<file path="src/rtl/display_scan.sv">
// display_scan: time-multiplexed 4-digit segment driver fed from snapshot shadow registers.
// Optional macro BLANK_GAP_EN blanks the first BLANK_CYC cycles of every slot (anti-ghosting).
module display_scan #(
   parameter int N_out = 7,
   parameter int PRESCALE = 50000,
   parameter int BLANK_CYC = 2,
   parameter logic [N_out-1:0] SEG_OFF = '1
) (
   input  logic             clk,
   input  logic             rst_n,
   input  logic             en,
   input  logic [N_out-1:0] D_un,
   input  logic [N_out-1:0] D_de,
   input  logic [N_out-1:0] D_ce,
   input  logic [N_out-1:0] D_mi,
   output logic [N_out-1:0] seg_out,
   output logic [3:0]       dig_n,
   output logic             frame_tick
);
   localparam int CW = $clog2(PRESCALE);
   logic [CW-1:0]    cnt;
   logic [1:0]       idx;
   logic             loaded;
   logic [N_out-1:0] sh [4];
   logic             wrap, snap, act;
   always_comb begin
      wrap = en && loaded && cnt == CW'(PRESCALE - 1);
      snap = en && (!loaded || (wrap && idx == 2'd3));
`ifdef BLANK_GAP_EN
      act  = en && loaded && cnt >= CW'(BLANK_CYC);
`else
      act  = en && loaded;
`endif
   end
   // The first snapshot after reset only arms the scan; cnt/idx start moving on the next cycle.
   always_ff @(posedge clk or negedge rst_n)
      if (!rst_n) begin
         cnt        <= '0;
         idx        <= '0;
         loaded     <= 1'b0;
         sh         <= '{default: SEG_OFF};
         seg_out    <= SEG_OFF;
         dig_n      <= 4'hF;
         frame_tick <= 1'b0;
      end else begin
         if (en && loaded) begin
            cnt <= wrap ? '0 : cnt + 1'b1;
            if (wrap) idx <= idx + 1'b1;
         end
         if (snap) begin
            loaded <= 1'b1;
            sh     <= '{D_un, D_de, D_ce, D_mi};
         end
         frame_tick <= snap;
         seg_out    <= act ? sh[idx] : SEG_OFF;
         dig_n      <= act ? ~(4'b0001 << idx) : 4'hF;
      end
endmodule

</file>
<file path="config.mk">
export PLATFORM = asap7
export DESIGN_NAME = display_scan
export DESIGN_NICKNAME = d
export VERILOG_FILES = /design/src/rtl/display_scan.sv
export SDC_FILE = /design/constraint.sdc
export NUM_CORES = 1
export LEC_CHECK = 0
export BUFFER_PORTS_ARGS = -buffer_cell BUFx2_ASAP7_75t_R
export CORE_MARGIN = 1.5
export CORE_UTILIZATION = 50
export CORNER = WC
export CTS_BUF_LIST = BUFx4_ASAP7_75t_R BUFx8_ASAP7_75t_R
export CTS_CLUSTER_DIAMETER = 40
export DETAILED_ROUTE_END_ITERATION = 7
export PLACE_DENSITY = 0.72
export SETUP_SLACK_MARGIN = 5.0
export SLEW_MARGIN = 20
export SYNTH_ARGS = -nofsm -noshare
export SYNTH_HDL_FRONTEND = slang
export SYNTH_SLANG_ARGS = --single-unit
</file>
<file path="constraint.sdc">
# times in ps, capacitances in fF
create_clock -name clk -period 1140 [get_ports clk]
set_input_delay 114 -clock clk [delete_from_list [all_inputs] [get_ports clk]]
set_output_delay 114 -clock clk [all_outputs]
set_load 3 [all_outputs]
</file>
==> results of run 1 <==
## registers in the layout, summed over array words and instances (netlist names)
signal      cells
cnt            16
seg_out         7
sh             28
frame_tick      1
dig_n           4
loaded          1
idx             2
## path summary, 6_finish.rpt
path / cells past startpoint / to / from / slack, ps
setup / recovery: 6 / sh[7] / cnt[4] / 501
hold / removal: 1 / frame_tick / rst_n / 51
setup reg to reg: 6 / sh[7] / cnt[4] / 501
hold reg to reg: 1 / cnt[11] / cnt[11] / 101
max in group asynchronous: 2 / sh[7] / rst_n / 844
min in group clk: 2 / sh[18] / D_de[4] / 52
## area by class of cell
class / count / area [sq um] / share of cell area, %
Sequential cell: 59 / 22.4 / 44.3
Tap cell: 66 / 1.92 / 3.81
Clock inverter: 5 / 0.321 / 0.635
Clock buffer: 11 / 1.27 / 2.51
Multi-Input combinational cell: 162 / 17.0 / 33.6
Timing Repair Buffer: 45 / 3.30 / 6.52
Inverter: 41 / 1.79 / 3.55
Tie cell: 59 / 2.58 / 5.11
## power by group through the flow
stage          combinational, mW  sequential, mW  clock, mW
2_1_floorplan             0.0200          0.0515          0
5_1_grt                   0.0240          0.0529     0.0362
4_1_cts                   0.0227          0.0522     0.0343
3_3_place_gp              0.0223          0.0531          0
3_5_place_dp              0.0227          0.0531          0
6_report                  0.0226          0.0523     0.0341
## kinds of logic after synthesis
| kind of cell | after synthesis | synth area share [%] |
|---|---|---|
| AND/OR/NAND/NOR | 89 | 18.7 |
| AO/OA/AOI/OAI | 62 | 16.7 |
| flip-flops | 59 | 52.1 |
| buffers and inverters | 58 | 8.22 |
| XOR/XNOR | 11 | 4.11 |
| other | 1 | 0.102 |
## layer usage
layer	track usage (%)	part of all wire (%)	vias up
M7	0	0	-
M6	0	0	0
M5	2.61	3.8	0
M4	2.25	13	31
M3	12.2	45	195
M2	16.4	38	1567
M1	-	-	1079
## synth_stat cells
library cell / instances
NAND2x1: 24
AND4x1: 4
AND3x1: 5
TIEHIx1: 1
OR5x1: 1
OR4x1: 11
OR3x1: 17
AO21x1: 15
NOR2x1: 18
INVx1: 41
DFFASRHQNx1: 59
XOR2x2: 1
BUFx3: 1
OR3x2: 1
BUFx6f: 4
AO22x2: 13
BUFx12f: 1
AND2x2: 6
BUFx2: 11
AOI21x1: 2
OR2x2: 2
XNOR2x2: 10
OA211x2: 29
OAI21x1: 3
## through the flow
stage / cells / power, mW
after floorplan: 338 / 0.0715
after global placement: 432 / 0.0754
after detailed placement: 432 / 0.0758
after CTS: 448 / 0.109
after global routing: 448 / 0.113
final: 448 / 0.109
==> results.json, run 1 <==
{
  "drt-total-wl_um": 799,
  "power_density_nw_per_um2": 2160,
  "synthCells": 280,
  "power_frac_seq_pct": 48.0,
  "grt_pass1_wl_mm": 1.32,
  "grt_usage_pct": 6.77,
  "placed_area_sq_um": 48.9,
  "p_switching_mw": 0.0339,
  "crit_path_max_fanout": 19,
  "drv_cap": 0,
  "leakage_nw": 454,
  "status": "completed",
  "yosysWarnings": 1,
  "critPathKind": "register to register",
  "area_growth_pct": 17.7,
  "htreeDepth": 3,
  "wl_per_cell_um": 1.78,
  "yosysTopAreaCell": "DFFASRHQNx1",
  "utilization_pct": 61.4,
  "drtIter0Drc": 85,
  "hpwl_um": 574,
  "whs_ps": 51.1,
  "die_w_um": 12.3,
  "layout_common_cells": "DFFASRHQNx1, TIEHIx1, BUFx2, INVx1, OA211x2",
  "wl_m4_um": 101,
  "slowest_delay_ps": 129,
  "max_freq_ghz": 1.56,
  "gp_congestion": 0.507,
  "cts_made_buffers": 9,
  "worstPathArrival_ps": 697,
  "wl_m2_um": 304,
  "cts_max_path_buffers": 2,
  "critPathBufInv": 1,
  "hold_viol": 0,
  "final-max-slew-violation-count": 0,
  "cts_setup_buffers": 0,
  "setup_slack_ps": 501,
  "sw_frac_of_total_pct": 31.1,
  "worst_ep_required_time_ps": 1198,
  "synthTopCellsByArea": "DFFASRHQNx1, OA211x2, NAND2x1",
  "routed_via_density": 6.41,
  "antenna_cells": 0,
  "core_area_sq_um": 82.3,
  "drive_gt1_share_pct": 32.2,
  "cts_root_buf": "BUFx4",
  "startpoint_type": "register",
  "via_count": 2872,
  "crit_family": "simple AND/OR/NAND/NOR gates",
  "clock_latency_ps": 88,
  "m3_wirelength_um": 363,
  "cp_slowest_cell": "OR4x1",
  "grt_max_degree": 40,
  "synth_top_area_share_pct": 52.1,
  "setup_violations": 0,
  "cts_resized": 0,
  "die_h_um": 12.3,
  "first_pass_iters": 4,
  "p_comb_share_pct": 20.8,
  "cp_cell_sequence": "NAND2x1, OR5x1, OR4x1, OAI21x1, BUFx2, AO22x2",
  "io_pins": 43,
  "power.internal_mw": 0.0746,
  "cts_sinks": 59,
  "fin_setup_tns_ps": 0,
  "rows": 33,
  "fin_area_sq_um": 50.5,
  "peakVddDrop_uv": 645,
  "post-route-min-period_ps": 639,
  "fin_nets": 408,
  "clkPwrFrac_pct": 31.3,
  "end_kind": "register",
  "syn_avg_cell_area_sq_um": 0.153,
  "portBuffers": 42,
  "ys_seq_elements": 59,
  "initial_utilization_pct": 52.2,
  "ys_seq_area_share_pct": 52.1,
  "tightest_slew_ps": 215,
  "dp_slack_ps": 488,
  "cts_hold_buf": 0,
  "syn_area_sq_um": 42.9,
  "drtAntennaViolNets": 0,
  "hold_class": "primary input to asynchronous set/reset pin",
  "clk_pin_slew_ps": 31,
  "dieArea_sq_um": 150,
  "cts_tree": "built",
  "relSlewSlack_pct": 32.8,
  "grt_setup_unrepaired": "no",
  "grt_pass1_vias": 2743,
  "clock_skew_ps": 6.30,
  "grt_remaining_overflow": 0,
  "fill_cells": 479,
  "ys_types": 24,
  "min_period_over_period_pct": 56.1,
  "post-route-drc-count": 0
}
Note: power is estimated with default switching activity, not from simulation.
==> run 2, diff against run 1 <==
Settings changed: PLACE_DENSITY 0.72 to 0.75.
Clock period 1140 ps to 580 ps, I/O delays scaled along.
==> run 2 against run 1 <==
- largest power group unchanged
- critical path type unchanged
- power up 98%
- utilization up 2.9 points
- routed wire length up 0.13%
- non-clock buffer count up 32
- highest routed layer unchanged
==> results.json, run 2 (synthesis results as in run 1) <==
{
  "grt_pass1_vias": 2777,
  "via_count": 3021,
  "area_growth_pct": 23.3,
  "die_w_um": 12.3,
  "r2r_setup_slack_ps": 89,
  "hold_class": "primary input to asynchronous set/reset pin",
  "relSlewSlack_pct": 34.2,
  "cts_made_buffers": 9,
  "leakage_nw": 490,
  "drtIter0Drc": 97,
  "startpoint_type": "register",
  "final_common_cell": "BUFx2",
  "gp_congestion": 0.523,
  "final-max-slew-violation-count": 0,
  "reg.largest.list": "sh (28), cnt (16), seg_out (7)",
  "min_period_over_period_pct": 84.6,
  "drtAntennaViolNets": 0,
  "first_pass_iters": 4,
  "routed_via_density": 6.31,
  "htreeDepth": 3,
  "setup_slack_ps": 89.4,
  "cts_resized": 0,
  "crit_path_max_fanout": 21,
  "cts_sinks": 59,
  "status": "completed",
  "fin_nets": 440,
  "cts_max_path_buffers": 2,
  "fin_setup_tns_ps": 0,
  "core_area_sq_um": 82.3,
  "tightest_slew_ps": 211,
  "post-route-min-period_ps": 491,
  "clock_skew_ps": 4.93,
  "dp_slack_ps": 96.4,
  "grt_max_degree": 36,
  "wl_m4_um": 93,
  "power_density_nw_per_um2": 4080,
  "critPathKind": "register to register",
  "largest_reg_flops": 28,
  "rows": 33,
  "drt-total-wl_um": 800,
  "wl_m2_um": 303,
  "end_kind": "register",
  "cts_hold_buf": 24,
  "hpwl_um": 559,
  "peakVddDrop_uv": 1310,
  "dieArea_sq_um": 150,
  "grt_usage_pct": 6.78,
  "initial_utilization_pct": 52.2,
  "drv_cap": 0,
  "cts_setup_buffers": 0,
  "wl_per_cell_um": 1.67,
  "grt_pass1_wl_mm": 1.33,
  "grt_setup_unrepaired": "no",
  "regArea_sq_um": 22.4,
  "portBuffers": 42,
  "grt_remaining_overflow": 0,
  "io_pins": 43,
  "clk_pin_slew_ps": 31,
  "clock_latency_ps": 88,
  "top_layer": "M5",
  "worstPathArrival_ps": 549,
  "worst_ep_required_time_ps": 639,
  "hold_viol": 0,
  "setup_violations": 0,
  "cts_root_buf": "BUFx4",
  "m3_wirelength_um": 373,
  "multi_input_area_sq_um": 17.0,
  "layout_common_cells": "BUFx2, DFFASRHQNx1, TIEHIx1, INVx1, OA211x2",
  "fill_cells": 431,
  "post-route-drc-count": 0,
  "max_freq_ghz": 2.04,
  "antenna_cells": 0,
  "cts_tree": "built",
  "die_h_um": 12.3,
  "drive_gt1_share_pct": 37.3,
  "largest-register": "sh"
}
-- run 2: changes by cell type in the layout (fill, tap and decap cells not counted), sizes merged --
cell / before / now
INV: 46 / 45
BUF: 56 / 88
-- run 2: layout make-up --
class,instances,area share [%]
tie cells,59,4.88
repair buffers,77,10.9
inverters,41,3.39
clock buffers,11,2.26
multi-input cells,162,32.1
well taps,66,3.64
clock inverters,4,0.606
flip-flops and latches,59,42.3
-- run 2: path summary, 6_finish.rpt --
path,start,end,cells after the start
worst max-delay path,cnt[4],sh[21],6
worst min-delay path,rst_n,frame_tick,2
worst max register to register,cnt[4],sh[21],6
worst min register to register,cnt[11],cnt[11],1
max in group asynchronous,rst_n,sh[19],3
min in group clk,en,loaded,3
-- run 2: power breakdown --
group / internal, mW / total [mW] / switching, mW
logic: 0.0265 / 0.0498 / 0.0230
registers: 0.0900 / 0.101 / 0.0107
clock network: 0.0311 / 0.0650 / 0.0339
total: 0.148 / 0.216 / 0.0676
-- run 2: stage by stage --
| stage | util [%] | cell area [sq um] | hold WS, ps | total power [mW] | instances |
|---|---|---|---|---|---|
| floorplan | - | 45.5 | 15.2 | 0.140 | 338 |
| global placement | 59.9 | 49.3 | 94.3 | 0.149 | 435 |
| detailed placement | 59.9 | 49.3 | 94.6 | 0.150 | 435 |
| CTS | 63.9 | 52.5 | 0.00584 | 0.216 | 474 |
| global route | 64.3 | 52.9 | 19.1 | 0.223 | 479 |
| finish | 64.3 | 52.9 | 16.9 | 0.216 | 479 |
-- run 2: critical path, stage by stage, from the launching register on --
cell,delay [ps]
DFFASRHQNx1,119
NAND2x1,23
OR5x1,83
OR4x1,70
OAI21x1,60
BUFx6f,61
AO22x2,42
-- run 2: per-layer routing --
layer  up-vias  track usage [%]
M1        1142                -
M2        1657             16.7
M3         195             12.3
M4          27             1.83
M5           0             2.67
M6           0                0
M7           -                0
==> run 3, diff against run 2 <==
Settings changed: ABC_AREA set to 1, PLACE_DENSITY 0.75 to 0.74.
Clock period 580 ps to 420 ps, I/O delays scaled along.
==> run 3 against run 2 <==
- first-iteration DRC count up 10%
- register-to-register slack worse by 83 ps
- area after synthesis up 20%
- final cell count up 21%
- utilization up 0.47 points
- largest cell class is now multi-input combinational cells
==> results.json, run 3 <==
{
  "ff2ff_path_depth": 10,
  "fin_nets": 531,
  "min_period_over_period_pct": 98.6,
  "post-route-drc-count": 0,
  "initial_utilization_pct": 51.2,
  "portBuffers": 42,
  "wl_m4_um": 90,
  "drtIter0Drc": 107,
  "crit_family": "simple AND/OR/NAND/NOR gates",
  "multi_input_area_sq_um": 24.7,
  "largest-register": "sh",
  "wl_m2_um": 340,
  "hpwl_um": 686,
  "crit_path_max_fanout": 10,
  "yosysTopAreaCell": "DFFASRHQNx1",
  "worstPathArrival_ps": 473,
  "cts_made_buffers": 9,
  "layout_common_cells": "BUFx2, DFFASRHQNx1, TIEHIx1, INVx1, OAI21x1",
  "rows": 37,
  "ys.flop_type": "DFFASRHQNx1",
  "dieArea_sq_um": 173,
  "critPathKind": "register to register",
  "top_layer": "M5",
  "clock_skew_ps": 6.50,
  "ys_types": 28,
  "clk_pin_slew_ps": 32,
  "final_common_cell": "BUFx2",
  "largest_reg_flops": 28,
  "via_count": 3373,
  "ys_seq_elements": 59,
  "tightest_slew_ps": 245,
  "hold_viol": 0,
  "setup_slack_ps": 6.02,
  "io_pins": 43,
  "yosys.cell_count.top_type": "DFFASRHQNx1",
  "first_pass_iters": 3,
  "drtAntennaViolNets": 0,
  "drt-total-wl_um": 928,
  "drv_cap": 0,
  "fill_cells": 525,
  "cp_slowest_cell": "DFFASRHQNx1",
  "synthTopCellsByArea": "DFFASRHQNx1, OAI21x1, NAND2x2",
  "antenna_cells": 0,
  "reg.largest.list": "sh (28), cnt (16), seg_out (7)",
  "peakVddDrop_uv": 2340,
  "clock_latency_ps": 90,
  "hp-start": "en",
  "startpoint_type": "register",
  "synth_top_cells_by_count": "DFFASRHQNx1, INVx1, OAI21x1",
  "rr_startpoint": "cnt[11]",
  "cts_tree": "built",
  "post-route-min-period_ps": 414,
  "worst_ep_required_time_ps": 479,
  "synth-async-reset-ratio_pct": 100,
  "grt_max_degree": 30,
  "setup_violations": 0,
  "cp_cell_sequence": "INVx2, NOR2x1, NAND2x1, NOR2x2, INVx2, NOR2x1, AOI21x1, BUFx6f, OAI21x1, NAND2x2",
  "regArea_sq_um": 22.4,
  "dp_slack_ps": -9.01,
  "core_area_sq_um": 101,
  "area_growth_pct": 26.5,
  "ys_seq_area_share_pct": 43.3,
  "grt_usage_pct": 6.54,
  "htreeDepth": 3,
  "wl_per_cell_um": 1.60,
  "die_w_um": 13.2,
  "placed_area_sq_um": 60.2,
  "cts_sinks": 59,
  "hold_class": "primary input to register",
  "status": "completed",
  "whs_ps": 7.23,
  "max_freq_ghz": 2.42,
  "drive_gt1_share_pct": 38.4,
  "power_density_nw_per_um2": 5090,
  "gp_congestion": 0.518,
  "routed_via_density": 5.83,
  "holdPathEnd": "sh[2]",
  "rr_endpoint": "sh[23]",
  "leakage_nw": 642,
  "slowest_delay_ps": 101,
  "fin_area_sq_um": 65.3,
  "critPathBufInv": 3,
  "syn_area_sq_um": 51.6,
  "grt_pass1_vias": 3129,
  "cts_max_path_buffers": 2,
  "relSlewSlack_pct": 23.5,
  "cts_root_buf": "BUFx4",
  "power_mw": 0.333,
  "syn_avg_cell_area_sq_um": 0.154,
  "r2r_setup_slack_ps": 6,
  "yosysWarnings": 1,
  "die_h_um": 13.2,
  "hold_depth": 3,
  "end_kind": "register",
  "grt_setup_unrepaired": "yes",
  "synth_top_area_share_pct": 43.3,
  "synthCells": 335,
  "grt_pass1_wl_mm": 1.48,
  "m3_wirelength_um": 454,
  "grt_remaining_overflow": 0,
  "utilization_pct": 64.8,
  "final-max-slew-violation-count": 0
}
[run 3: worst max-delay path by stage]
stage	startpoint	to	slack (ps)	cells after the start
2_1_floorplan	loaded	sh[0]	-9	10
3_3_place_gp	cnt[6]	sh[11]	-6	7
3_5_place_dp	cnt[6]	sh[11]	-9	7
4_1_cts	cnt[6]	sh[12]	0.8	7
5_1_grt	cnt[11]	sh[8]	-12	10
6_report	cnt[11]	sh[23]	6	10
[run 3: cell type report]
| cell class | count | share of cell area [%] |
|---|---|---|
| multi-input cells | 198 | 37.7 |
| flip-flops and latches | 59 | 34.2 |
| repair buffers | 114 | 14.3 |
| inverters | 59 | 4.06 |
| tie cells | 59 | 3.95 |
| well taps | 74 | 3.30 |
| clock buffers | 12 | 1.99 |
| clock inverters | 4 | 0.469 |
[run 3: what timing repair did]
action	in CTS	in global routing
endpoints found under the setup margin	18	36
gates cloned	0	4
setup buffers	0	7
gates resized for setup	3	19
pin swaps	0	17
hold endpoints to repair	55	1
hold buffers	29	1
[run 3: cells by family (layout without fill, tap and decap cells)]
family / after synthesis / in the layout / share of synthesized area, %
flip-flops: 59 / 59 / 43.3
other: 1 / 59 / 0.0847
XOR/XNOR: 7 / 7 / 2.17
AND/OR/NAND/NOR: 132 / 132 / 32.2
AO/OA/AOI/OAI: 59 / 59 / 13.0
buffers and inverters: 77 / 189 / 9.15
[run 3: per-layer routing]
metal,up-vias,track usage (%)
M1,1321,-
M2,1822,15.0
M3,194,12.4
M4,36,1.55
M5,0,3.24
M6,0,0
M7,-,0
[run 3: worst reg2reg max path, delay by kind of cell, from the launching register on]
kind,cells,stage delay (ps)
AND/OR/NAND/NOR,5,126
flip-flops,1,101
buffers and inverters,3,87
AO/OA/AOI/OAI,2,71
[run 3: metrics by stage]
stage | cells | TNS [ps]
after floorplan | 393 | -176
after global placement | 520 | -5.96
after detailed placement | 522 | -9.01
after CTS | 567 | 0
after global routing | 579 | -235
final | 579 | 0
[run 3: power by group]
group	internal (mW)	switching, mW
Sequential	0.124	0.0124
Clock	0.0461	0.0473
Combinational	0.0482	0.0540
Total	0.218	0.114
